[src/rtl/fabric_mem_arbiter_pkg.sv]
// -----------------------------------------------------------------------------
// fabric_mem_arbiter_pkg
// Shared definitions for the fabric scratchpad load-port arbiter:
//   - RT_MEMARB_* error codes reported on error_code
//   - error classification enum and helpers that pick and encode the error
//     to latch when several conditions are detected in the same cycle
// -----------------------------------------------------------------------------
package fabric_mem_arbiter_pkg;

  // Runtime error codes, kept alongside the other fabric RT_* codes.
  localparam logic [15:0] RT_MEMARB_TAG_OOB   = 16'h0A01;
  localparam logic [15:0] RT_MEMARB_UNDERFLOW = 16'h0A02;

  typedef enum logic [1:0] {
    ERR_NONE      = 2'd0,
    ERR_TAG_OOB   = 2'd1,
    ERR_UNDERFLOW = 2'd2
  } memarb_err_e;

  // A bad tag outranks an underflow seen in the same cycle.
  function automatic memarb_err_e memarb_err_pick(input logic oob, input logic unf);
    memarb_err_e sel;
    if (oob) begin
      sel = ERR_TAG_OOB;
    end else if (unf) begin
      sel = ERR_UNDERFLOW;
    end else begin
      sel = ERR_NONE;
    end
    return sel;
  endfunction

  function automatic logic [15:0] memarb_err_code(input memarb_err_e err);
    logic [15:0] code;
    case (err)
      ERR_TAG_OOB:   code = RT_MEMARB_TAG_OOB;
      ERR_UNDERFLOW: code = RT_MEMARB_UNDERFLOW;
      default:       code = 16'h0000;
    endcase
    return code;
  endfunction

endpackage

[src/rtl/fabric_mem_arbiter_rr.sv]
// -----------------------------------------------------------------------------
// fabric_rr_arbiter
// Generic round-robin arbiter that owns its rotating priority pointer.
// The search starts at the pointer and wraps modulo N; on advance the pointer
// moves to one past the granted index. Reusable by load, store and LSQ sides.
// Ports:
//   clk, rst_n    clock, asynchronous active-low reset (pointer -> 0)
//   eligible[N]   per-requester eligibility
//   advance       the current grant was consumed this cycle
//   grant_valid   at least one requester is eligible
//   grant_idx     index of the granted requester
// -----------------------------------------------------------------------------
module fabric_rr_arbiter #(
  parameter  int N     = 4,
  localparam int IDX_W = (N > 1) ? $clog2(N) : 1
) (
  input  logic             clk,
  input  logic             rst_n,
  input  logic [N-1:0]     eligible,
  input  logic             advance,
  output logic             grant_valid,
  output logic [IDX_W-1:0] grant_idx
);

  logic [IDX_W-1:0] ptr_r;
  logic             grant_valid_s;
  logic [IDX_W-1:0] grant_idx_s;

  // First eligible index at or after ptr_r, wrapping past N-1 back to 0.
  always_comb begin : search
    int cand;
    grant_valid_s = 1'b0;
    grant_idx_s   = {IDX_W{1'b0}};
    cand          = 0;
    for (int k = 0; k < N; k++) begin
      cand = int'(ptr_r) + k;
      cand = (cand >= N) ? (cand - N) : cand;
      if (!grant_valid_s && eligible[cand]) begin
        grant_valid_s = 1'b1;
        grant_idx_s   = IDX_W'(cand);
      end else begin
        grant_valid_s = grant_valid_s;
      end
    end
  end

  // Rotate priority to just past the winner whenever a grant is consumed.
  always_ff @(posedge clk or negedge rst_n) begin
    if (!rst_n) begin
      ptr_r <= {IDX_W{1'b0}};
    end else if (advance) begin
      ptr_r <= (int'(grant_idx_s) == N - 1) ? {IDX_W{1'b0}} : grant_idx_s + IDX_W'(1);
    end
  end

  assign grant_valid = grant_valid_s;
  assign grant_idx   = grant_idx_s;

endmodule

[src/rtl/fabric_mem_arbiter.sv]
// -----------------------------------------------------------------------------
// fabric_mem_arbiter
// Shares one tagged load port of the fabric scratchpad among NUM_REQ
// requesters. One request per cycle is picked round-robin and forwarded with
// the requester index as its tag; responses are steered back by tag. Each
// requester may have at most MAX_OUTSTANDING loads in flight.
// Ports:
//   clk, rst_n              clock, asynchronous active-low reset
//   req_valid/ready/addr    per-requester load request stream
//   mem_req_valid/ready     request to memory load port
//   mem_req_addr/tag        forwarded address and requester index
//   mem_rsp_valid/ready     response from memory load port
//   mem_rsp_data/tag        load data and echoed tag
//   rsp_valid/ready         per-requester response handshake
//   rsp_data                load data broadcast to all requesters
//   error_valid/error_code  sticky first error (TAG_OOB beats UNDERFLOW)
// Configuration:
//   FABRIC_MEM_ARB_REQ_REG_EN  defined: 1-entry register slice on mem_req_*
//                              (1-cycle request latency, no bubbles).
//                              undefined: mem_req_* driven from the grant mux.
// -----------------------------------------------------------------------------
module fabric_mem_arbiter
  import fabric_mem_arbiter_pkg::*;
#(
  parameter  int NUM_REQ         = 4,
  parameter  int ADDR_WIDTH      = 6,
  parameter  int DATA_WIDTH      = 32,
  parameter  int MAX_OUTSTANDING = 4,
  localparam int TAG_W           = $clog2(NUM_REQ),
  localparam int CNT_W           = $clog2(MAX_OUTSTANDING + 1)
) (
  input  logic                                clk,
  input  logic                                rst_n,
  input  logic [NUM_REQ-1:0]                  req_valid,
  output logic [NUM_REQ-1:0]                  req_ready,
  input  logic [NUM_REQ-1:0][ADDR_WIDTH-1:0]  req_addr,
  output logic                                mem_req_valid,
  input  logic                                mem_req_ready,
  output logic [ADDR_WIDTH-1:0]               mem_req_addr,
  output logic [TAG_W-1:0]                    mem_req_tag,
  input  logic                                mem_rsp_valid,
  output logic                                mem_rsp_ready,
  input  logic [DATA_WIDTH-1:0]               mem_rsp_data,
  input  logic [TAG_W-1:0]                    mem_rsp_tag,
  output logic [NUM_REQ-1:0]                  rsp_valid,
  input  logic [NUM_REQ-1:0]                  rsp_ready,
  output logic [NUM_REQ-1:0][DATA_WIDTH-1:0]  rsp_data,
  output logic                                error_valid,
  output logic [15:0]                         error_code
);

  if (NUM_REQ < 2) begin : g_bad_num_req
    $fatal(1, "fabric_mem_arbiter: NUM_REQ must be >= 2");
  end
  if (MAX_OUTSTANDING < 1) begin : g_bad_max_out
    $fatal(1, "fabric_mem_arbiter: MAX_OUTSTANDING must be >= 1");
  end

  logic [CNT_W-1:0]   cnt_r [NUM_REQ];
  logic [NUM_REQ-1:0] eligible_s;
  logic               grant_valid_s;
  logic [TAG_W-1:0]   grant_idx_s;
  logic               can_accept_s;
  logic               issue_fire_s;
  logic               tag_ok_s;
  logic               rsp_sel_ready_s;
  logic               rsp_sel_zero_s;
  logic               rsp_fire_s;
  logic               oob_s;
  logic               underflow_s;
  logic [NUM_REQ-1:0] inc_vec_s;
  logic [NUM_REQ-1:0] dec_vec_s;
  memarb_err_e        err_sel_s;
  logic               error_valid_r;
  logic [15:0]        error_code_r;

  // A requester competes only while it has a free outstanding slot.
  always_comb begin
    eligible_s = {NUM_REQ{1'b0}};
    for (int i = 0; i < NUM_REQ; i++) begin
      eligible_s[i] = req_valid[i] && (cnt_r[i] < CNT_W'(MAX_OUTSTANDING));
    end
  end

  fabric_rr_arbiter #(
    .N (NUM_REQ)
  ) u_rr (
    .clk         (clk),
    .rst_n       (rst_n),
    .eligible    (eligible_s),
    .advance     (issue_fire_s),
    .grant_valid (grant_valid_s),
    .grant_idx   (grant_idx_s)
  );

  // Gated by rst_n so no handshake leaks out while reset is held.
  assign issue_fire_s = rst_n && grant_valid_s && can_accept_s;

  // One-hot ready on the winner, and only when the issue actually happens.
  always_comb begin
    req_ready = {NUM_REQ{1'b0}};
    for (int i = 0; i < NUM_REQ; i++) begin
      req_ready[i] = issue_fire_s && (grant_idx_s == TAG_W'(i));
    end
  end

`ifdef FABRIC_MEM_ARB_REQ_REG_EN
  logic                  slice_valid_r;
  logic [ADDR_WIDTH-1:0] slice_addr_r;
  logic [TAG_W-1:0]      slice_tag_r;

  // Reload while draining keeps back-to-back issue bubble-free.
  assign can_accept_s = !slice_valid_r || mem_req_ready;

  // Single-entry request slice: load on issue, empty when memory accepts.
  always_ff @(posedge clk or negedge rst_n) begin
    if (!rst_n) begin
      slice_valid_r <= 1'b0;
      slice_addr_r  <= {ADDR_WIDTH{1'b0}};
      slice_tag_r   <= {TAG_W{1'b0}};
    end else if (issue_fire_s) begin
      slice_valid_r <= 1'b1;
      slice_addr_r  <= req_addr[grant_idx_s];
      slice_tag_r   <= grant_idx_s;
    end else if (mem_req_ready) begin
      slice_valid_r <= 1'b0;
    end
  end

  assign mem_req_valid = rst_n && slice_valid_r;
  assign mem_req_addr  = slice_addr_r;
  assign mem_req_tag   = slice_tag_r;
`else
  assign can_accept_s  = mem_req_ready;
  assign mem_req_valid = rst_n && grant_valid_s;
  assign mem_req_addr  = req_addr[grant_idx_s];
  assign mem_req_tag   = grant_idx_s;
`endif

  // Tags beyond NUM_REQ-1 are only possible when NUM_REQ is not a power of 2.
  assign tag_ok_s = (int'(mem_rsp_tag) < NUM_REQ);

  // Steer the response to the tagged requester and pick its ready/count.
  always_comb begin
    rsp_valid       = {NUM_REQ{1'b0}};
    rsp_sel_ready_s = 1'b0;
    rsp_sel_zero_s  = 1'b0;
    for (int i = 0; i < NUM_REQ; i++) begin
      rsp_data[i] = mem_rsp_data;
      if (tag_ok_s && (mem_rsp_tag == TAG_W'(i))) begin
        rsp_valid[i]    = rst_n && mem_rsp_valid;
        rsp_sel_ready_s = rsp_ready[i];
        rsp_sel_zero_s  = (cnt_r[i] == {CNT_W{1'b0}});
      end else begin
        rsp_valid[i]    = 1'b0;
      end
    end
  end

  // Bad tags are swallowed so they cannot block the memory response path.
  assign mem_rsp_ready = rst_n && (tag_ok_s ? rsp_sel_ready_s : 1'b1);
  assign rsp_fire_s    = mem_rsp_valid && mem_rsp_ready && tag_ok_s;
  assign oob_s         = rst_n && mem_rsp_valid && !tag_ok_s;
  assign underflow_s   = rsp_fire_s && rsp_sel_zero_s;

  // Per-requester increment/decrement; a decrement at zero is suppressed.
  always_comb begin
    inc_vec_s = {NUM_REQ{1'b0}};
    dec_vec_s = {NUM_REQ{1'b0}};
    for (int i = 0; i < NUM_REQ; i++) begin
      inc_vec_s[i] = issue_fire_s && (grant_idx_s == TAG_W'(i));
      dec_vec_s[i] = rsp_fire_s && (mem_rsp_tag == TAG_W'(i)) &&
                     (cnt_r[i] != {CNT_W{1'b0}});
    end
  end

  // Outstanding-load counters; simultaneous issue and response cancel out.
  always_ff @(posedge clk or negedge rst_n) begin
    if (!rst_n) begin
      for (int i = 0; i < NUM_REQ; i++) begin
        cnt_r[i] <= {CNT_W{1'b0}};
      end
    end else begin
      for (int i = 0; i < NUM_REQ; i++) begin
        if (inc_vec_s[i] && !dec_vec_s[i]) begin
          cnt_r[i] <= cnt_r[i] + CNT_W'(1);
        end else if (!inc_vec_s[i] && dec_vec_s[i]) begin
          cnt_r[i] <= cnt_r[i] - CNT_W'(1);
        end
      end
    end
  end

  assign err_sel_s = memarb_err_pick(oob_s, underflow_s);

  // Sticky error latch: keeps the first error until reset.
  always_ff @(posedge clk or negedge rst_n) begin
    if (!rst_n) begin
      error_valid_r <= 1'b0;
      error_code_r  <= 16'h0000;
    end else if (!error_valid_r && (err_sel_s != ERR_NONE)) begin
      error_valid_r <= 1'b1;
      error_code_r  <= memarb_err_code(err_sel_s);
    end
  end

  assign error_valid = error_valid_r;
  assign error_code  = error_code_r;

endmodule
[config.mk]
export PLATFORM = asap7
export DESIGN_NAME = fabric_mem_arbiter
export DESIGN_NICKNAME = d
export VERILOG_FILES = /design/src/rtl/fabric_mem_arbiter_pkg.sv /design/src/rtl/fabric_mem_arbiter_rr.sv /design/src/rtl/fabric_mem_arbiter.sv
export SDC_FILE = /design/constraint.sdc
export NUM_CORES = 1
export LEC_CHECK = 0
export BUFFER_PORTS_ARGS = -buffer_cell BUFx2_ASAP7_75t_R
export CELL_PAD_IN_SITES_DETAIL_PLACEMENT = 1
export CELL_PAD_IN_SITES_GLOBAL_PLACEMENT = 1
export CORE_ASPECT_RATIO = 1.4
export CORE_MARGIN = 2.5
export CORE_UTILIZATION = 24
export CORNER = BC
export CTS_BUF_LIST = BUFx16f_ASAP7_75t_R
export DETAILED_ROUTE_END_ITERATION = 6
export GPL_TIMING_DRIVEN = 0
export PLACE_DENSITY_LB_ADDON = 0.1
export SLEW_MARGIN = 20
export SYNTH_ARGS = -nofsm -noshare
export SYNTH_HDL_FRONTEND = slang
export SYNTH_SLANG_ARGS = --single-unit
export TNS_END_PERCENT = 10
[constraint.sdc]
# times in ps, capacitances in fF
create_clock -name clk -period 270 [get_ports clk]
set_input_delay 13.5 -clock clk [delete_from_list [all_inputs] [get_ports clk]]
set_output_delay 13.5 -clock clk [all_outputs]
set_load 0.5 [all_outputs]
[asap7_excerpts/config.mk]
# Excerpt of asap7/config.mk
# The design's config.mk overrides what is set with ?=.
export DONT_USE_CELLS          = *x1p*_ASAP7* *xp*_ASAP7*
export DONT_USE_CELLS          += SDF* ICG*
export IO_PLACER_H             ?= M4
export IO_PLACER_V             ?= M5
export PLACE_DENSITY ?= 0.60
export MIN_ROUTING_LAYER       ?= M2
export MIN_CLK_ROUTING_LAYER   ?= M4
export MAX_ROUTING_LAYER       ?= M7
[asap7_excerpts/tech.lef]
# Excerpt of asap7/lef/asap7_tech_1x_201209.lef
LAYER M2
  TYPE ROUTING ;
  DIRECTION HORIZONTAL ;
  WIDTH 0.018 ;
  PITCH 0.045 0.036 ;
END M2
LAYER M3
  TYPE ROUTING ;
  DIRECTION VERTICAL ;
  PITCH 0.036 ;
  WIDTH 0.018 ;
END M3
LAYER M4
  TYPE ROUTING ;
  DIRECTION HORIZONTAL ;
  PITCH 0.048 ;
  WIDTH 0.024 ;
END M4
LAYER M5
  TYPE ROUTING ;
  DIRECTION VERTICAL ;
  PITCH 0.048 ;
  WIDTH 0.024 ;
END M5
LAYER M6
  TYPE ROUTING ;
  DIRECTION HORIZONTAL ;
  PITCH 0.064 ;
  WIDTH 0.032 ;
END M6
LAYER M7
  TYPE ROUTING ;
  DIRECTION VERTICAL ;
  PITCH 0.064 ;
  WIDTH 0.032 ;
  TYPE ROUTING ;
  DIRECTION VERTICAL ;
END M7
# Excerpt of asap7/lef/asap7sc7p5t_28_R_1x_220121a.lef
SITE asap7sc7p5t
  CLASS CORE ;
  SIZE 0.054 BY 0.270 ;
END asap7sc7p5t
[asap7_excerpts/setRC.tcl]
# Excerpt of asap7/setRC.tcl
# kohm/um and fF/um, for estimates until the routed wires are extracted.
set_layer_rc -layer M2 -resistance 4.62311E-02 -capacitance 1.84542E-01
set_layer_rc -layer M3 -resistance 3.63251E-02 -capacitance 1.53955E-01
set_layer_rc -layer M4 -resistance 2.03083E-02 -capacitance 1.89434E-01
set_layer_rc -layer M5 -resistance 1.93005E-02 -capacitance 1.71593E-01
set_layer_rc -layer M6 -resistance 1.18619E-02 -capacitance 1.76146E-01
set_layer_rc -layer M7 -resistance 1.25311E-02 -capacitance 1.47030E-01
set_wire_rc -signal -resistance 3.23151E-02 -capacitance 1.73323E-01
set_wire_rc -clock -resistance 5.13971E-02 -capacitance 1.44549E-01
[asap7_excerpts/cells.lib]
/* An excerpt, not the whole library; the values are those that the flow read. It holds, for a
   selection of cell families, the type with the most total area after synthesis of the first run.
   Some cells of the worst setup path after layout of the first run are included. Some of that
   path's arcs have their delay table, with only the index points near the path's slews and loads.
   Where several tables fit an arc's edges, the slowest sets its delay; tables that set no delay on
   this path are left out. The other tables are samples, cut to their first index points. All files
   have the units and conditions of the first. Everything else is left out. */
/* asap7/lib/NLDM/asap7sc7p5t_AO_RVT_FF_nldm_211120.lib.gz */
library (asap7sc7p5t_AO_RVT_FF_nldm_211120) {
  delay_model : table_lookup;
  capacitive_load_unit (1,ff);
  leakage_power_unit : "1pW";
  time_unit : "1ps";
  voltage_unit : "1V";
  input_threshold_pct_fall : 50;
  input_threshold_pct_rise : 50;
  nom_temperature : 0;
  nom_voltage : 0.77;
  output_threshold_pct_fall : 50;
  output_threshold_pct_rise : 50;
  slew_lower_threshold_pct_fall : 10;
  slew_lower_threshold_pct_rise : 10;
  slew_upper_threshold_pct_fall : 90;
  slew_upper_threshold_pct_rise : 90;
  operating_conditions (PVT_0P77V_0C) {
    process : 1;
    temperature : 0;
    voltage : 0.77;
  }
  lu_table_template (delay_template_7x7_x1) {
    variable_1 : input_net_transition;
    variable_2 : total_output_net_capacitance;
  }
  cell (AO221x1_ASAP7_75t_R) {
    area : 0.1458;
    pin (Y) {
      direction : output;
      function : "(A1 * A2) + (B1 * B2) + (C)";
      max_capacitance : 46.08;
      timing () {
        related_pin : "B1";
        timing_sense : positive_unate;
        timing_type : combinational;
        when : "(A1 * !A2 * B2 * !C)";
        cell_fall (delay_template_7x7_x1) {
          index_1 ("10, 20, 40");
          index_2 ("0.72, 1.44");
          values ( \
            "20.1739, 22.728", \
            "22.983, 25.516", \
            "27.4806, 30.0588" \
          );
        }
      }
    }
    pin (A1) {
      direction : input;
      capacitance : 0.524398;
    }
    pin (A2) {
      direction : input;
      capacitance : 0.490212;
    }
    pin (B1) {
      direction : input;
      capacitance : 0.570435;
    }
    pin (B2) {
      direction : input;
      capacitance : 0.537586;
    }
    pin (C) {
      direction : input;
      capacitance : 0.534412;
    }
  }
}
/* asap7/lib/NLDM/asap7sc7p5t_INVBUF_RVT_FF_nldm_220122.lib.gz */
library (asap7sc7p5t_INVBUF_RVT_FF_nldm_211120) {
  lu_table_template (delay_template_7x7_x1) {
    variable_1 : input_net_transition;
    variable_2 : total_output_net_capacitance;
  }
  power_lut_template (power_template_7x7_x1) {
    variable_1 : input_transition_time;
    variable_2 : total_output_net_capacitance;
  }
  cell (BUFx2_ASAP7_75t_R) {
    area : 0.0729;
    leakage_power () {
      value : 86.9786;
    }
    pin (Y) {
      direction : output;
      function : "A";
      max_capacitance : 92.16;
      internal_power () {
        related_pin : "A";
        rise_power (power_template_7x7_x1) {
          index_1 ("5, 10");
          index_2 ("1.44, 2.88, 5.76");
          values ( \
            "0.225307, 0.235589, 0.246502", \
            "0.218563, 0.227516, 0.237905" \
          );
        }
      }
    }
    pin (A) {
      direction : input;
      capacitance : 0.577042;
    }
  }
  cell (BUFx3_ASAP7_75t_R) {
    area : 0.08748;
    pin (Y) {
      direction : output;
      function : "A";
      max_capacitance : 92.16;
      timing () {
        related_pin : "A";
        timing_sense : positive_unate;
        timing_type : combinational;
        cell_fall (delay_template_7x7_x1) {
          index_1 ("20, 40");
          index_2 ("2.88, 5.76, 11.52");
          values ( \
            "18.4813, 21.196, 26.0084", \
            "23.1935, 26.0286, 30.9357" \
          );
        }
      }
    }
    pin (A) {
      direction : input;
      capacitance : 0.693513;
    }
  }
}
/* asap7/lib/NLDM/asap7sc7p5t_OA_RVT_FF_nldm_211120.lib.gz */
library (asap7sc7p5t_OA_RVT_FF_nldm_211120) {
  cell (OA21x2_ASAP7_75t_R) {
    area : 0.10206;
    leakage_power () {
      value : 118.393;
    }
    pin (Y) {
      direction : output;
      function : "(A1 * B) + (A2 * B)";
      max_capacitance : 92.16;
    }
    pin (A1) {
      direction : input;
      capacitance : 0.618357;
    }
    pin (A2) {
      direction : input;
      capacitance : 0.64849;
    }
    pin (B) {
      direction : input;
      capacitance : 0.636321;
    }
  }
}
/* asap7/lib/NLDM/asap7sc7p5t_SIMPLE_RVT_FF_nldm_211120.lib.gz */
library (asap7sc7p5t_SIMPLE_RVT_FF_nldm_250407) {
  lu_table_template (delay_template_7x7) {
    variable_1 : input_net_transition;
    variable_2 : total_output_net_capacitance;
  }
  cell (AND2x2_ASAP7_75t_R) {
    area : 0.08748;
    cell_leakage_power : 91.3895;
    leakage_power () {
      value : 91.3895;
    }
    pin (Y) {
      direction : output;
      function : "(A * B)";
      max_capacitance : 92.16;
    }
    pin (A) {
      direction : input;
      capacitance : 0.565527;
    }
    pin (B) {
      direction : input;
      capacitance : 0.577011;
    }
  }
  cell (FAx1_ASAP7_75t_R) {
    area : 0.20412;
    pin (CON) {
      direction : output;
      function : "(!A * !B) + (!A * !CI) + (!B * !CI)";
      max_capacitance : 46.08;
      timing () {
        related_pin : "CI";
        timing_sense : negative_unate;
        timing_type : combinational;
        when : "(!A * B)";
        cell_rise (delay_template_7x7) {
          index_1 ("10, 20, 40, 80");
          index_2 ("0.72, 1.44");
          values ( \
            "14.9002, 18.8075", \
            "17.9819, 21.8717", \
            "23.0376, 27.7676", \
            "29.8491, 36.0523" \
          );
        }
      }
    }
    pin (SN) {
      direction : output;
      function : "(A * B * !CI) + (A * !B * CI) + (!A * B * CI) + (!A * !B * !CI)";
      max_capacitance : 46.08;
    }
    pin (A) {
      direction : input;
      capacitance : 2.04328;
    }
    pin (B) {
      direction : input;
      capacitance : 2.24198;
    }
    pin (CI) {
      direction : input;
      capacitance : 1.65129;
    }
  }
  cell (NOR2x1_ASAP7_75t_R) {
    area : 0.08748;
    pin (Y) {
      direction : output;
      function : "(!A * !B)";
      max_capacitance : 46.08;
      timing () {
        related_pin : "B";
        timing_sense : negative_unate;
        timing_type : combinational;
        cell_fall (delay_template_7x7) {
          index_1 ("5, 10, 20");
          index_2 ("0.72, 1.44");
          values ( \
            "5.76459, 7.58798", \
            "7.09374, 9.07232", \
            "8.81029, 11.4265" \
          );
        }
      }
    }
    pin (A) {
      direction : input;
      capacitance : 1.08944;
    }
    pin (B) {
      direction : input;
      capacitance : 1.10419;
    }
  }
  cell (OR4x1_ASAP7_75t_R) {
    area : 0.10206;
    pin (Y) {
      direction : output;
      function : "(A) + (B) + (C) + (D)";
      max_capacitance : 46.08;
      timing () {
        related_pin : "D";
        timing_sense : positive_unate;
        timing_type : combinational;
        cell_fall (delay_template_7x7) {
          index_1 ("20, 40, 80");
          index_2 ("0.72, 1.44, 2.88");
          values ( \
            "27.7786, 30.6621, 35.3639", \
            "30.1552, 33.0999, 37.8695", \
            "33.5614, 36.5843, 41.473" \
          );
        }
      }
    }
    pin (A) {
      direction : input;
      capacitance : 0.65693;
    }
    pin (B) {
      direction : input;
      capacitance : 0.613645;
    }
    pin (C) {
      direction : input;
      capacitance : 0.612334;
    }
    pin (D) {
      direction : input;
      capacitance : 0.630443;
    }
  }
}
/* asap7/lib/NLDM/asap7sc7p5t_SEQ_RVT_FF_nldm_220123.lib */
library (asap7sc7p5t_SEQ_RVT_FF_nldm_220123) {
  power_lut_template (passive_power_template_7x1) {
    variable_1 : input_transition_time;
  }
  cell (DFFASRHQNx1_ASAP7_75t_R) {
    area : 0.37908;
    leakage_power () {
      value : 190.671;
    }
    pin (QN) {
      direction : output;
      function : "IQN";
      max_capacitance : 46.08;
    }
    pin (CLK) {
      direction : input;
      capacitance : 0.503152;
      internal_power () {
        when : "(!D * !RESETN * !SETN * !QN)";
        rise_power (passive_power_template_7x1) {
          index_1 ("5, 10");
          values ( \
            "0.3345, 0.32966" \
          );
        }
      }
    }
    pin (D) {
      direction : input;
      capacitance : 0.623429;
    }
    pin (RESETN) {
      direction : input;
      capacitance : 0.802909;
    }
    pin (SETN) {
      direction : input;
      capacitance : 1.16446;
    }
    ff (IQN,IQNN) {
      clear : "!SETN";
      clocked_on : "CLK";
      next_state : "!D";
      preset : "!RESETN";
    }
  }
}
**Cells and area after synthesis of the first run, for the excerpt's cell types**

Cells by type:

| cell type | count | area of all instances (sq um) |
|---|---|---|
| BUFx2 | 146 | 10.643 |
| DFFASRHQNx1 | 16 | 6.065 |
| AND2x2 | 29 | 2.537 |
| OA21x2 | 13 | 1.327 |
| NOR2x1 | 6 | 0.525 |
| FAx1 | 2 | 0.408 |
| OR4x1 | 2 | 0.204 |
| BUFx3 | 2 | 0.175 |
| AO221x1 | 1 | 0.146 |
| types not in the excerpt (28) | 117 | 11.518 |
| total | 334 | 33.549 |

**Cell delays on the worst setup path of the routed design of the first run**

Loads are pin plus wire capacitance. Wire resistance can move a delay away from a plain table lookup.

- Path type: register -> register
- Clock arrival at the launching flip-flop: 28.6 ps

Arc by arc:

| cell type | timing arc | transitions | wire delay to the input (ps) | input transition (ps) | load capacitance (fF) | cell delay (ps) |
|---|---|---|---|---|---|---|
| DFFASRHQNx1 | CLK to QN | rise to rise | 0.0 | 7.6 | 4.73 | 53.0 |
| BUFx3 | A to Y | rise to rise | 0.5 | 39.8 | 1.31 | 19.2 |
| NOR2x1 | B to Y | rise to fall | 0.2 | 7.2 | 0.66 | 6.1 |
| AO221x1 | B1 to Y | fall to fall | 0.1 | 13.0 | 0.68 | 20.9 |
| AO22x2 | A1 to Y | fall to fall | 0.1 | 8.4 | 8.58 | 29.1 |
| OR4x1 | D to Y | fall to fall | 2.6 | 29.5 | 2.78 | 36.0 |
| FAx1 | CI to CON | fall to rise | 0.4 | 21.0 | 1.44 | 22.1 |
| FAx1 | CON to SN | rise to fall | 0.0 | 33.0 | 0.88 | 13.6 |
| BUFx3 | A to Y | fall to fall | 0.1 | 24.2 | 3.09 | 19.5 |
| INVx2 | A to Y | fall to rise | 0.4 | 9.4 | 0.69 | 4.9 |
| OR3x1 | A to Y | rise to rise | 0.0 | 4.9 | 0.69 | 9.9 |
| AND4x1 | A to Y | rise to rise | 0.0 | 6.8 | 0.69 | 19.3 |

- Arrival time: 286.8 ps
- Data required time: 284.7 ps
- Setup slack: -2.0 ps

==> impl_metrics.csv, run 1 <==
group,metric,value,unit
place,hpwl,1.30,mm
pwr,intPower,0.499,mW
timing,fin_ws,-2.05,ps
die,die_area,285,um^2
grt,grt_pass1_wl,2.02,mm
routing,drt_iter0_drc,33,
routing,drc_errors,0,
worst_setup_path,critPathLaunchType,"flip-flop",
finish,fillers,1008,
cts,clock-sinks,16,
timing,relSlewSlack,0.801,
pwr,switchingPower,0.243,mW
cts,insertion_delay,29,ps
routing,wirelength,1.40,mm
timing,fin_crit_sh,1.01,
worst_setup_path,cp_common_cell,"BUFx3",
logic_synthesis,synth_cell_types,37,
grt,grt_max_degree,21,
hold_path,hold_path.class,"input port to asynchronous set/reset pin",
timing,hold_violations,0,
logic_synthesis,avgSynthCellArea,0.100,um^2
timing,fmax,3.68,GHz
pwr,leakagePower,32.9,nW
timing,rsz0062_at_grt,"true",
logic_synthesis,netlist_area,33.5,um^2
timing,finalClockSkew,1.45,ps
die,dieWidth,15.0,um
logic_synthesis,yosysMostFrequentCell,"BUFx2",
timing,totalNegativeSetupSlack,-2.05,ps
place,pre_cts_ws,-19.3,ps
run_status,run_status,"complete, but fails checks",
cts,clk_pin_slew,8,ps
finish,drive_gt1_frac,0.743,
worst_setup_path,worstPathMaxFanout,8,
logic_synthesis,yosys_warnings,1,
run,cap_violations,0,
pwr,power_density,13900,nW/um^2
place,portBuffers,185,
routing,wl_per_cell,2.11,um
logic_synthesis,async_flop_share,1.00,
timing,timing.final.crit_period,272,ps
worst_setup_path,critPathBufInv,3,
grt,grt_pass1_vias,3411,
pwr,p_seq_frac,0.252,
worst_setup_path,required,285,ps
finish,fin_area,53.3,um^2
pwr,swShare,0.327,
die,die_y,19.0,um
pwr,p_clk_frac,0.190,
place,gp_congestion,0.518,
finish,antenna_cells,0,
routing,dr.pass1.iters,2,
worst_setup_path,crit_type,"flip-flop to flip-flop",
worst_setup_path,critPathTopFamily,"simple AND/OR/NAND/NOR gates",
cts,clockBufferDepth,2,
logic_synthesis,synth.ff_latch_count,16,
worst_setup_path,arrival,287,ps
logic_synthesis,synth_area_leaders,"BUFx2 (32%), DFFASRHQNx1 (18%), AND2x2 (7.6%)",
die,start_util,0.245,
grt,grt-ovfl-total,0,
grt,grt_usage,0.0574,
routing,vias,3304,
pwr,peakVddDrop,3.63,mV
run_status,violations,"setup timing",
logic_synthesis,synth_flop_cell,"DFFASRHQNx1",
timing,timing.hold.ws,3.52,ps
logic_synthesis,seq_area_frac_synth,0.181,
worst_setup_path,cp_cell_sequence,"BUFx3 > NOR2x1 > AO221x1 > AO22x2 > OR4x1 > FAx1 > BUFx3 > INVx2 > OR3x1 > AND4x1",
timing,worstMarginPinSlew,63.6,ps
routing,drtAntennaViolNets,0,
place,placed_area,51.2,um^2
routing,vias_per_cell,4.98,
logic_synthesis,synth_area_leader_cell,"BUFx2",
die,row_count,51,
worst_setup_path,end_kind,"flip-flop",
cts,cts_made_buffers,3,
timing,drv_slew,0,
cts,htree_levels,1,
finish,nNetsFinal,634,
logic_synthesis,synthTopCellsByCount,"BUFx2 (146), AND2x2 (29), INVx1 (23)",
timing,report.final.setup_viol,1,
logic_synthesis,yosysTopAreaCellShare,0.317,
cts,cts_tree,"built",
worst_setup_path,max_stage_delay,53,ps
worst_setup_path,slowest_stage,"DFFASRHQNx1",
die,pin_count,233,
finish,area_growth,58.8,%
pwr,p_comb_frac,0.558,
logic_synthesis,synthCells,334,
die,core,137,um^2
cts,clockRootBuffer,"BUFx16f",
power groups by stage:
| stage | Combinational (mW) | Clock (mW) | Sequential, mW |
|---|---|---|---|
| detailed placement | 0.380 | 0 | 0.192 |
| global placement | 0.377 | 0 | 0.192 |
| CTS | 0.421 | 0.143 | 0.187 |
| finish | 0.415 | 0.141 | 0.187 |
| floorplan | 0.268 | 0 | 0.185 |
| global route | 0.439 | 0.145 | 0.191 |
cell usage in the layout (no fill, tap or decap):
cell type,synthesis,layout
AND2x2,29,29
AND2x4,1,1
AND3x1,13,13
AND4x1,5,5
AND5x1,2,2
AO211x2,1,1
AO21x1,11,11
AO221x1,1,1
AO221x2,2,2
AO22x1,4,3
AO22x2,1,2
AO31x2,1,1
AOI21x1,2,2
AOI22x1,1,1
BUFx16f,0,3
BUFx2,146,332
BUFx3,2,11
BUFx6f,5,6
DFFASRHQNx1,16,16
FAx1,2,2
INVx1,23,22
INVx2,1,2
INVx4,0,1
INVx8,1,1
NAND2x1,8,8
NAND3x1,3,3
NOR2x1,6,6
OA21x2,13,13
OAI21x1,2,2
OR2x2,4,4
OR3x1,13,13
OR4x1,2,2
OR4x2,1,1
TIEHIx1,1,16
TIELOx1,1,13
XNOR2x1,2,2
XNOR2x2,6,6
XOR2x1,1,1
XOR2x2,1,1
layout make-up:
cell class	count	area (um^2)	area share
Multi-Input combinational cell	138	14.7	0.275
Timing Repair Buffer	197	14.5	0.273
Buffer	152	11.5	0.216
Sequential cell	16	6.07	0.114
Tap cell	102	2.97	0.0558
Tie cell	29	1.27	0.0238
Inverter	25	1.25	0.0235
Clock buffer	3	0.962	0.0181
Clock inverter	1	0.0583	0.00109
flip-flops by register name (all words and copies together), names as in the netlist:
name         count
cnt_r           12
u_rr.ptr_r       2
error_code       1
error_valid      1
through the flow:
step | cells | power (mW) | util
floorplan | 361 | 0.453 | -
global placement | 648 | 0.569 | 0.374
detailed placement | 648 | 0.572 | 0.374
CTS | 664 | 0.751 | 0.390
global route | 663 | 0.775 | 0.389
finish | 663 | 0.743 | 0.389
kinds of logic after synthesis:
family                   after synthesis  synth area share
flip-flops                            16             0.181
AO/OA/AOI/OAI                         39             0.134
XOR/XNOR                              10            0.0491
AND/OR/NAND/NOR                       87             0.241
other                                  2           0.00261
buffers and inverters                178             0.380
adder cells (fa/ha/maj)                2            0.0122
routing by layer:
layer | wire length (um) | up-vias | GRT usage
M6 | 0 | 0 | 0
M4 | 396 | 88 | 0.0859
M5 | 135 | 0 | 0.0322
M3 | 493 | 296 | 0.0929
M1 | - | 1342 | -
M7 | 0 | - | 0
M2 | 375 | 1578 | 0.0800
worst paths after layout:
check / start / end / slack, ps / depth (start not counted)
setup / recovery: u_rr.ptr_r[1]$_DFFE_PN0P_ / cnt_r[4]$_DFFE_PN0P_ / -2 / 10
hold / removal: rst_n / error_code[9]$_DFFE_PN0P_ / 4 / 2
setup reg to reg: u_rr.ptr_r[1]$_DFFE_PN0P_ / cnt_r[4]$_DFFE_PN0P_ / -2 / 10
hold reg to reg: cnt_r[0]$_DFFE_PN0P_ / cnt_r[0]$_DFFE_PN0P_ / 48 / 2
max in group asynchronous: rst_n / cnt_r[1]$_DFFE_PN0P_ / 252 / 2
min in group clk: mem_req_ready / u_rr.ptr_r[0]$_DFFE_PN0P_ / 16 / 3
what timing repair did:
item                                    in CTS  in global routing
hold endpoints to repair                    16                  0
endpoints found under the setup margin       7                  7
gates cloned                                 0                  0
setup buffers                               11                  0
resized for setup                            6                  1
hold buffers                                 1                  0
pin swaps                                    7                  2
Note: power is estimated with default switching activity, not from simulation.
==> inputs of run 2 (changes only) <==
- CELL_PAD_IN_SITES_DETAIL_PLACEMENT: 1 -> not set
- CELL_PAD_IN_SITES_GLOBAL_PLACEMENT: 1 -> not set
- CORE_UTILIZATION: 24 -> 37
- PLACE_DENSITY: not set -> 0.8
- PLACE_DENSITY_LB_ADDON: 0.1 -> not set
==> impl_metrics.csv, run 2 (synthesis gave the netlist of run 1 again) <==
group,metric,value,unit
die,die_y,16.3,um
routing,wirelength,1.36,mm
worst_setup_path,cp_cell_sequence,"AND4x1 > AO31x2 > OR3x1 > BUFx6f > INVx8 > OR4x1 > FAx1 > BUFx3 > INVx2 > OR3x1 > AND4x1",
run,cap_violations,0,
timing,timing.final.crit_period,268,ps
timing,report.final.setup_viol,0,
worst_setup_path,timing.rr.end,"cnt_r[4]$_DFFE_PN0P_",
pwr,p_comb_frac,0.566,
finish,drive_gt1_frac,0.745,
pwr,peakVddDrop,4.72,mV
die,row_count,40,
finish,mostFrequentLayoutCells,"BUFx2 (332), AND2x2 (29), INVx1 (22), DFFASRHQNx1 (16), TIEHIx1 (16)",
worst_setup_path,slowest_stage,"DFFASRHQNx1",
cts,clockRootBuffer,"BUFx16f",
grt,grt-ovfl-total,0,
routing,wl_m3,504,um
die,core,86.3,um^2
timing,finalClockSkew,1.01,ps
timing,rsz0062_at_grt,"true",
routing,drt_iter0_drc,32,
worst_setup_path,critPathBufInv,4,
timing,fmax,3.73,GHz
worst_setup_path,max_stage_delay,50,ps
cts,clk_pin_slew,7,ps
routing,wl_m2,333,um
place,placed_cells,626,
worst_setup_path,arrival,283,ps
pwr,finalPower,0.753,mW
cts,clock-sinks,16,
grt,grt_pass1_wl,1.93,mm
place,pre_cts_ws,-18.1,ps
timing,fin_crit_sh,0.993,
worst_setup_path,r2r_setup_slack,2,ps
pwr,p_clk_frac,0.190,
die,dieWidth,13.0,um
routing,vias_per_cell,5.35,
finish,largest-register,"cnt_r",
pwr,switchingPower,0.247,mW
routing,wl_per_cell,2.11,um
timing,drv_slew,0,
worst_setup_path,crit_type,"flip-flop to flip-flop",
pwr,swShare,0.329,
cts,cts_made_buffers,3,
worst_setup_path,critPathTopFamily,"simple AND/OR/NAND/NOR gates",
place,hpwl,1.21,mm
worst_setup_path,worstPathMaxFanout,5,
timing,fin_ws,1.76,ps
pwr,leakagePower,33.1,nW
die,pin_count,233,
worst_setup_path,crit_path_start,"u_rr.ptr_r[1]$_DFFE_PN0P_",
pwr,p_seq_frac,0.244,
routing,drc_errors,0,
grt,grt_pass1_vias,3305,
worst_setup_path,required,285,ps
worst_setup_path,worstRegToRegCells,11,
timing,worstMarginPinSlew,66.7,ps
pwr,power_density,14200,nW/um^2
cts,clockBufferDepth,2,
finish,largest_reg_flops,12,
hold_path,hold_path.class,"input port to asynchronous set/reset pin",
finish,final-instance-count-excl-fill,644,
cts,cts_tree,"built",
routing,dr.pass1.iters,4,
worst_setup_path,critPathLaunchType,"flip-flop",
worst_setup_path,end_kind,"flip-flop",
place,portBuffers,185,
finish,reg_top3,"cnt_r: 12 flops, u_rr.ptr_r: 2 flops",
timing,relSlewSlack,0.791,
worst_setup_path,reg2reg_from,"u_rr.ptr_r[1]$_DFFE_PN0P_",
place,gp_congestion,0.520,
finish,area_growth,57.6,%
routing,vias,3445,
pwr,intPower,0.505,mW
run_status,run_status,"complete, no violations",
timing,hold_violations,0,
grt,grt_usage,0.0739,
die,die_area,212,um^2
grt,grt_max_degree,21,
finish,layout_commonest_cell,"BUFx2",
die,start_util,0.389,
routing,wl_m4,399,um
finish,antenna_cells,0,
finish,nNetsFinal,637,
routing,drtAntennaViolNets,0,
cts,insertion_delay,28,ps
cts,htree_levels,1,
run 2: cell count changes in the layout (fill, tap and decap cells not counted):
cell,change
BUFx3,+3
INVx3,+1
INVx4,-1
run 2: how the worst max path moves through the flow:
stage	to	cells after the start	slack, ps
2_1_floorplan	cnt_r[4]$_DFFE_PN0P_	9	0.1
3_5_place_dp	cnt_r[4]$_DFFE_PN0P_	9	-18
6_report	cnt_r[4]$_DFFE_PN0P_	11	2
3_3_place_gp	cnt_r[4]$_DFFE_PN0P_	9	-16
4_1_cts	cnt_r[4]$_DFFE_PN0P_	11	-3
5_1_grt	cnt_r[4]$_DFFE_PN0P_	11	-7
run 2: layout make-up:
class / count / area [um^2]
clock inverter: 1 / 0.0583
tap: 80 / 2.33
sequential: 16 / 6.07
multi-input combinational: 138 / 14.7
tie: 29 / 1.27
timing repair buffer: 200 / 14.8
inverter: 25 / 1.24
clock buffer: 3 / 0.962
fill: 485 / 33.4
buffer: 152 / 11.5
run 2: power groups by stage:
stage                     sequential, mW  combinational [mW]  clock [mW]
after floorplan                    0.185               0.268           0
after CTS                          0.183               0.425       0.144
after global routing               0.187               0.450       0.147
after global placement             0.190               0.374           0
final                              0.183               0.426       0.143
after detailed placement           0.191               0.379           0
run 2: per-stage QoR:
stage / TNS, ps / util / cell area [um^2] / hold WS, ps
3_5_place_dp: -18.1 / 0.586 / 50.5 / 22.7
2_1_floorplan: 0 / - / 34.7 / -3.40
5_1_grt: -7.17 / 0.613 / 52.9 / 5.24
6_report: 0 / 0.613 / 52.9 / 4.17
4_1_cts: -2.53 / 0.613 / 52.9 / 4.47
3_3_place_gp: -15.8 / 0.586 / 50.5 / 22.3
run 2: per-layer routing:
metal  vias to the layer above  track usage
M1                        1347            -
M2                        1646        0.110
M3                         358        0.125
M4                          92        0.102
M5                           2       0.0351
M6                           0            0
M7                           -            0
run 2: what timing repair did:
item / CTS / global route
hold buffers: 1 / 0
setup buffers: 13 / 1
gates resized for setup: 4 / 2
endpoints found under the hold margin: 16 / 0
pin swaps: 6 / 2
endpoints found under the setup margin: 7 / 7
run 2: worst reg2reg max path, stage by stage (launching register included):
cell         delay (ps)
DFFASRHQNx1          50
AND4x1               27
AO31x2               20
OR3x1                14
BUFx6f               15
INVx8                 7
OR4x1                31
FAx1                 36
BUFx3                19
INVx2                 5
OR3x1                11
AND4x1               21
==> inputs of run 3 (changes only) <==
- MAX_ROUTING_LAYER: not set -> M5
==> impl_metrics.csv, run 3 (synthesis gave the netlist of run 1 again) <==
group,metric,value,unit
worst_setup_path,timing.rr.end,"cnt_r[4]$_DFFE_PN0P_",
timing,worstMarginPinSlew,67.4,ps
die,pin_count,233,
routing,drc_errors,0,
run_status,run_status,"complete, no violations",
timing,rsz0062_at_grt,"true",
die,row_count,40,
die,dieWidth,13.0,um
cts,clk_pin_slew,7,ps
place,hpwl,1.21,mm
routing,dr.pass1.iters,4,
finish,fillers,485,
routing,wl_per_cell,2.11,um
timing,fin_crit_sh,0.991,
place,placed_area,50.5,um^2
timing,fin_ws,2.39,ps
worst_setup_path,reg2reg_from,"u_rr.ptr_r[1]$_DFFE_PN0P_",
timing,relSlewSlack,0.789,
die,die_y,16.3,um
grt,grt_max_degree,21,
finish,seq_area,6.07,um^2
pwr,peakVddDrop,4.71,mV
place,gp_congestion,0.529,
cts,htree_levels,1,
finish,final_util,0.613,
die,core,86.3,um^2
grt,grt-ovfl-total,0,
grt,grt_pass1_vias,3251,
finish,multiInputGateArea,14.7,um^2
pwr,leakagePower,33.1,nW
routing,vias,3399,
finish,final-instance-count-excl-fill,644,
place,portBuffers,185,
timing,timing.final.crit_period,268,ps
finish,reg_top3,"cnt_r: 12 flops, u_rr.ptr_r: 2 flops",
finish,largest-register,"cnt_r",
routing,wirelength,1.36,mm
timing,fmax,3.74,GHz
worst_setup_path,end_kind,"flip-flop",
pwr,power_density,14200,nW/um^2
pwr,finalPower,0.752,mW
finish,nNetsFinal,637,
cts,cts_made_buffers,3,
finish,layout_commonest_cell,"BUFx2",
finish,drive_gt1_frac,0.745,
timing,timing.hold.ws,4.23,ps
timing,totalNegativeSetupSlack,0,ps
hold_path,hold_path.class,"input port to asynchronous set/reset pin",
worst_setup_path,r2r_setup_slack,2,ps
grt,grt_pass1_wl,1.94,mm
cts,clock-sinks,16,
worst_setup_path,worstPathMaxFanout,5,
worst_setup_path,crit_type,"flip-flop to flip-flop",
finish,area_growth,57.6,%
die,die_area,212,um^2
worst_setup_path,critPathLaunchType,"flip-flop",
worst_setup_path,required,285,ps
cts,cts_tree,"built",
place,placed_cells,626,
timing,report.final.setup_viol,0,
routing,vias_per_cell,5.28,
place,pre_cts_ws,-18.1,ps
cts,clockBufferDepth,2,
cts,clockRootBuffer,"BUFx16f",
routing,drtAntennaViolNets,0,
grt,grt_usage,0.0963,
finish,largest_reg_flops,12,
run,cap_violations,0,
finish,mostFrequentLayoutCells,"BUFx2 (332), AND2x2 (29), INVx1 (22), DFFASRHQNx1 (16), TIEHIx1 (16)",
finish,fin_area,52.9,um^2
routing,drt_iter0_drc,32,
timing,drv_slew,0,
timing,finalClockSkew,0.990,ps
finish,antenna_cells,0,
cts,insertion_delay,28,ps
worst_setup_path,arrival,282,ps
timing,hold_violations,0,
worst_setup_path,worstRegToRegCells,11,
die,start_util,0.389,
-- run 3: cell counts in the layout (fill, tap and decap cells not counted) --
Identical to the previous run, type by type.
-- run 3: per-layer routing --
metal / wire (um) / GRT usage
M5: 102 / 0.0271
M3: 525 / 0.131
M6: 0 / -
M2: 361 / 0.124
M4: 368 / 0.0880
M7: 0 / -
-- run 3: critical path: stages, from the launching register on --
cell         delay, ps
DFFASRHQNx1         50
AND4x1              26
AO31x2              20
OR3x1               13
BUFx6f              15
INVx8                5
OR4x1               30
FAx1                36
BUFx3               19
INVx2                5
OR3x1               11
AND4x1              21
-- run 3: repair_timing --
item / CTS / global route
pin swaps: 6 / 2
hold endpoints to repair: 16 / 0
resized for setup: 4 / 2
setup endpoints to repair: 7 / 7
setup buffers: 13 / 1
hold buffers: 1 / 0
-- run 3: worst max-delay path by stage --
stage	start	end	cells past startpoint
5_1_grt	u_rr.ptr_r[1]$_DFFE_PN0P_	cnt_r[4]$_DFFE_PN0P_	11
4_1_cts	u_rr.ptr_r[1]$_DFFE_PN0P_	cnt_r[4]$_DFFE_PN0P_	11
2_1_floorplan	cnt_r[8]$_DFFE_PN0P_	cnt_r[4]$_DFFE_PN0P_	9
6_report	u_rr.ptr_r[1]$_DFFE_PN0P_	cnt_r[4]$_DFFE_PN0P_	11
3_3_place_gp	cnt_r[8]$_DFFE_PN0P_	cnt_r[4]$_DFFE_PN0P_	9
3_5_place_dp	cnt_r[8]$_DFFE_PN0P_	cnt_r[4]$_DFFE_PN0P_	9
-- run 3: power by group --
part | switching [mW] | total, mW | internal, mW
Sequential | 0.0362 | 0.184 | 0.147
Clock | 0.0401 | 0.143 | 0.102
Combinational | 0.170 | 0.426 | 0.255
-- run 3: area by class of cell --
class	count	area share
repair buffers	200	0.280
inverters	25	0.0234
flip-flops and latches	16	0.115
clock buffers	3	0.0182
multi-input cells	138	0.277
plain buffers	152	0.218
clock inverters	1	0.00110
tie cells	29	0.0240
well taps	80	0.0441
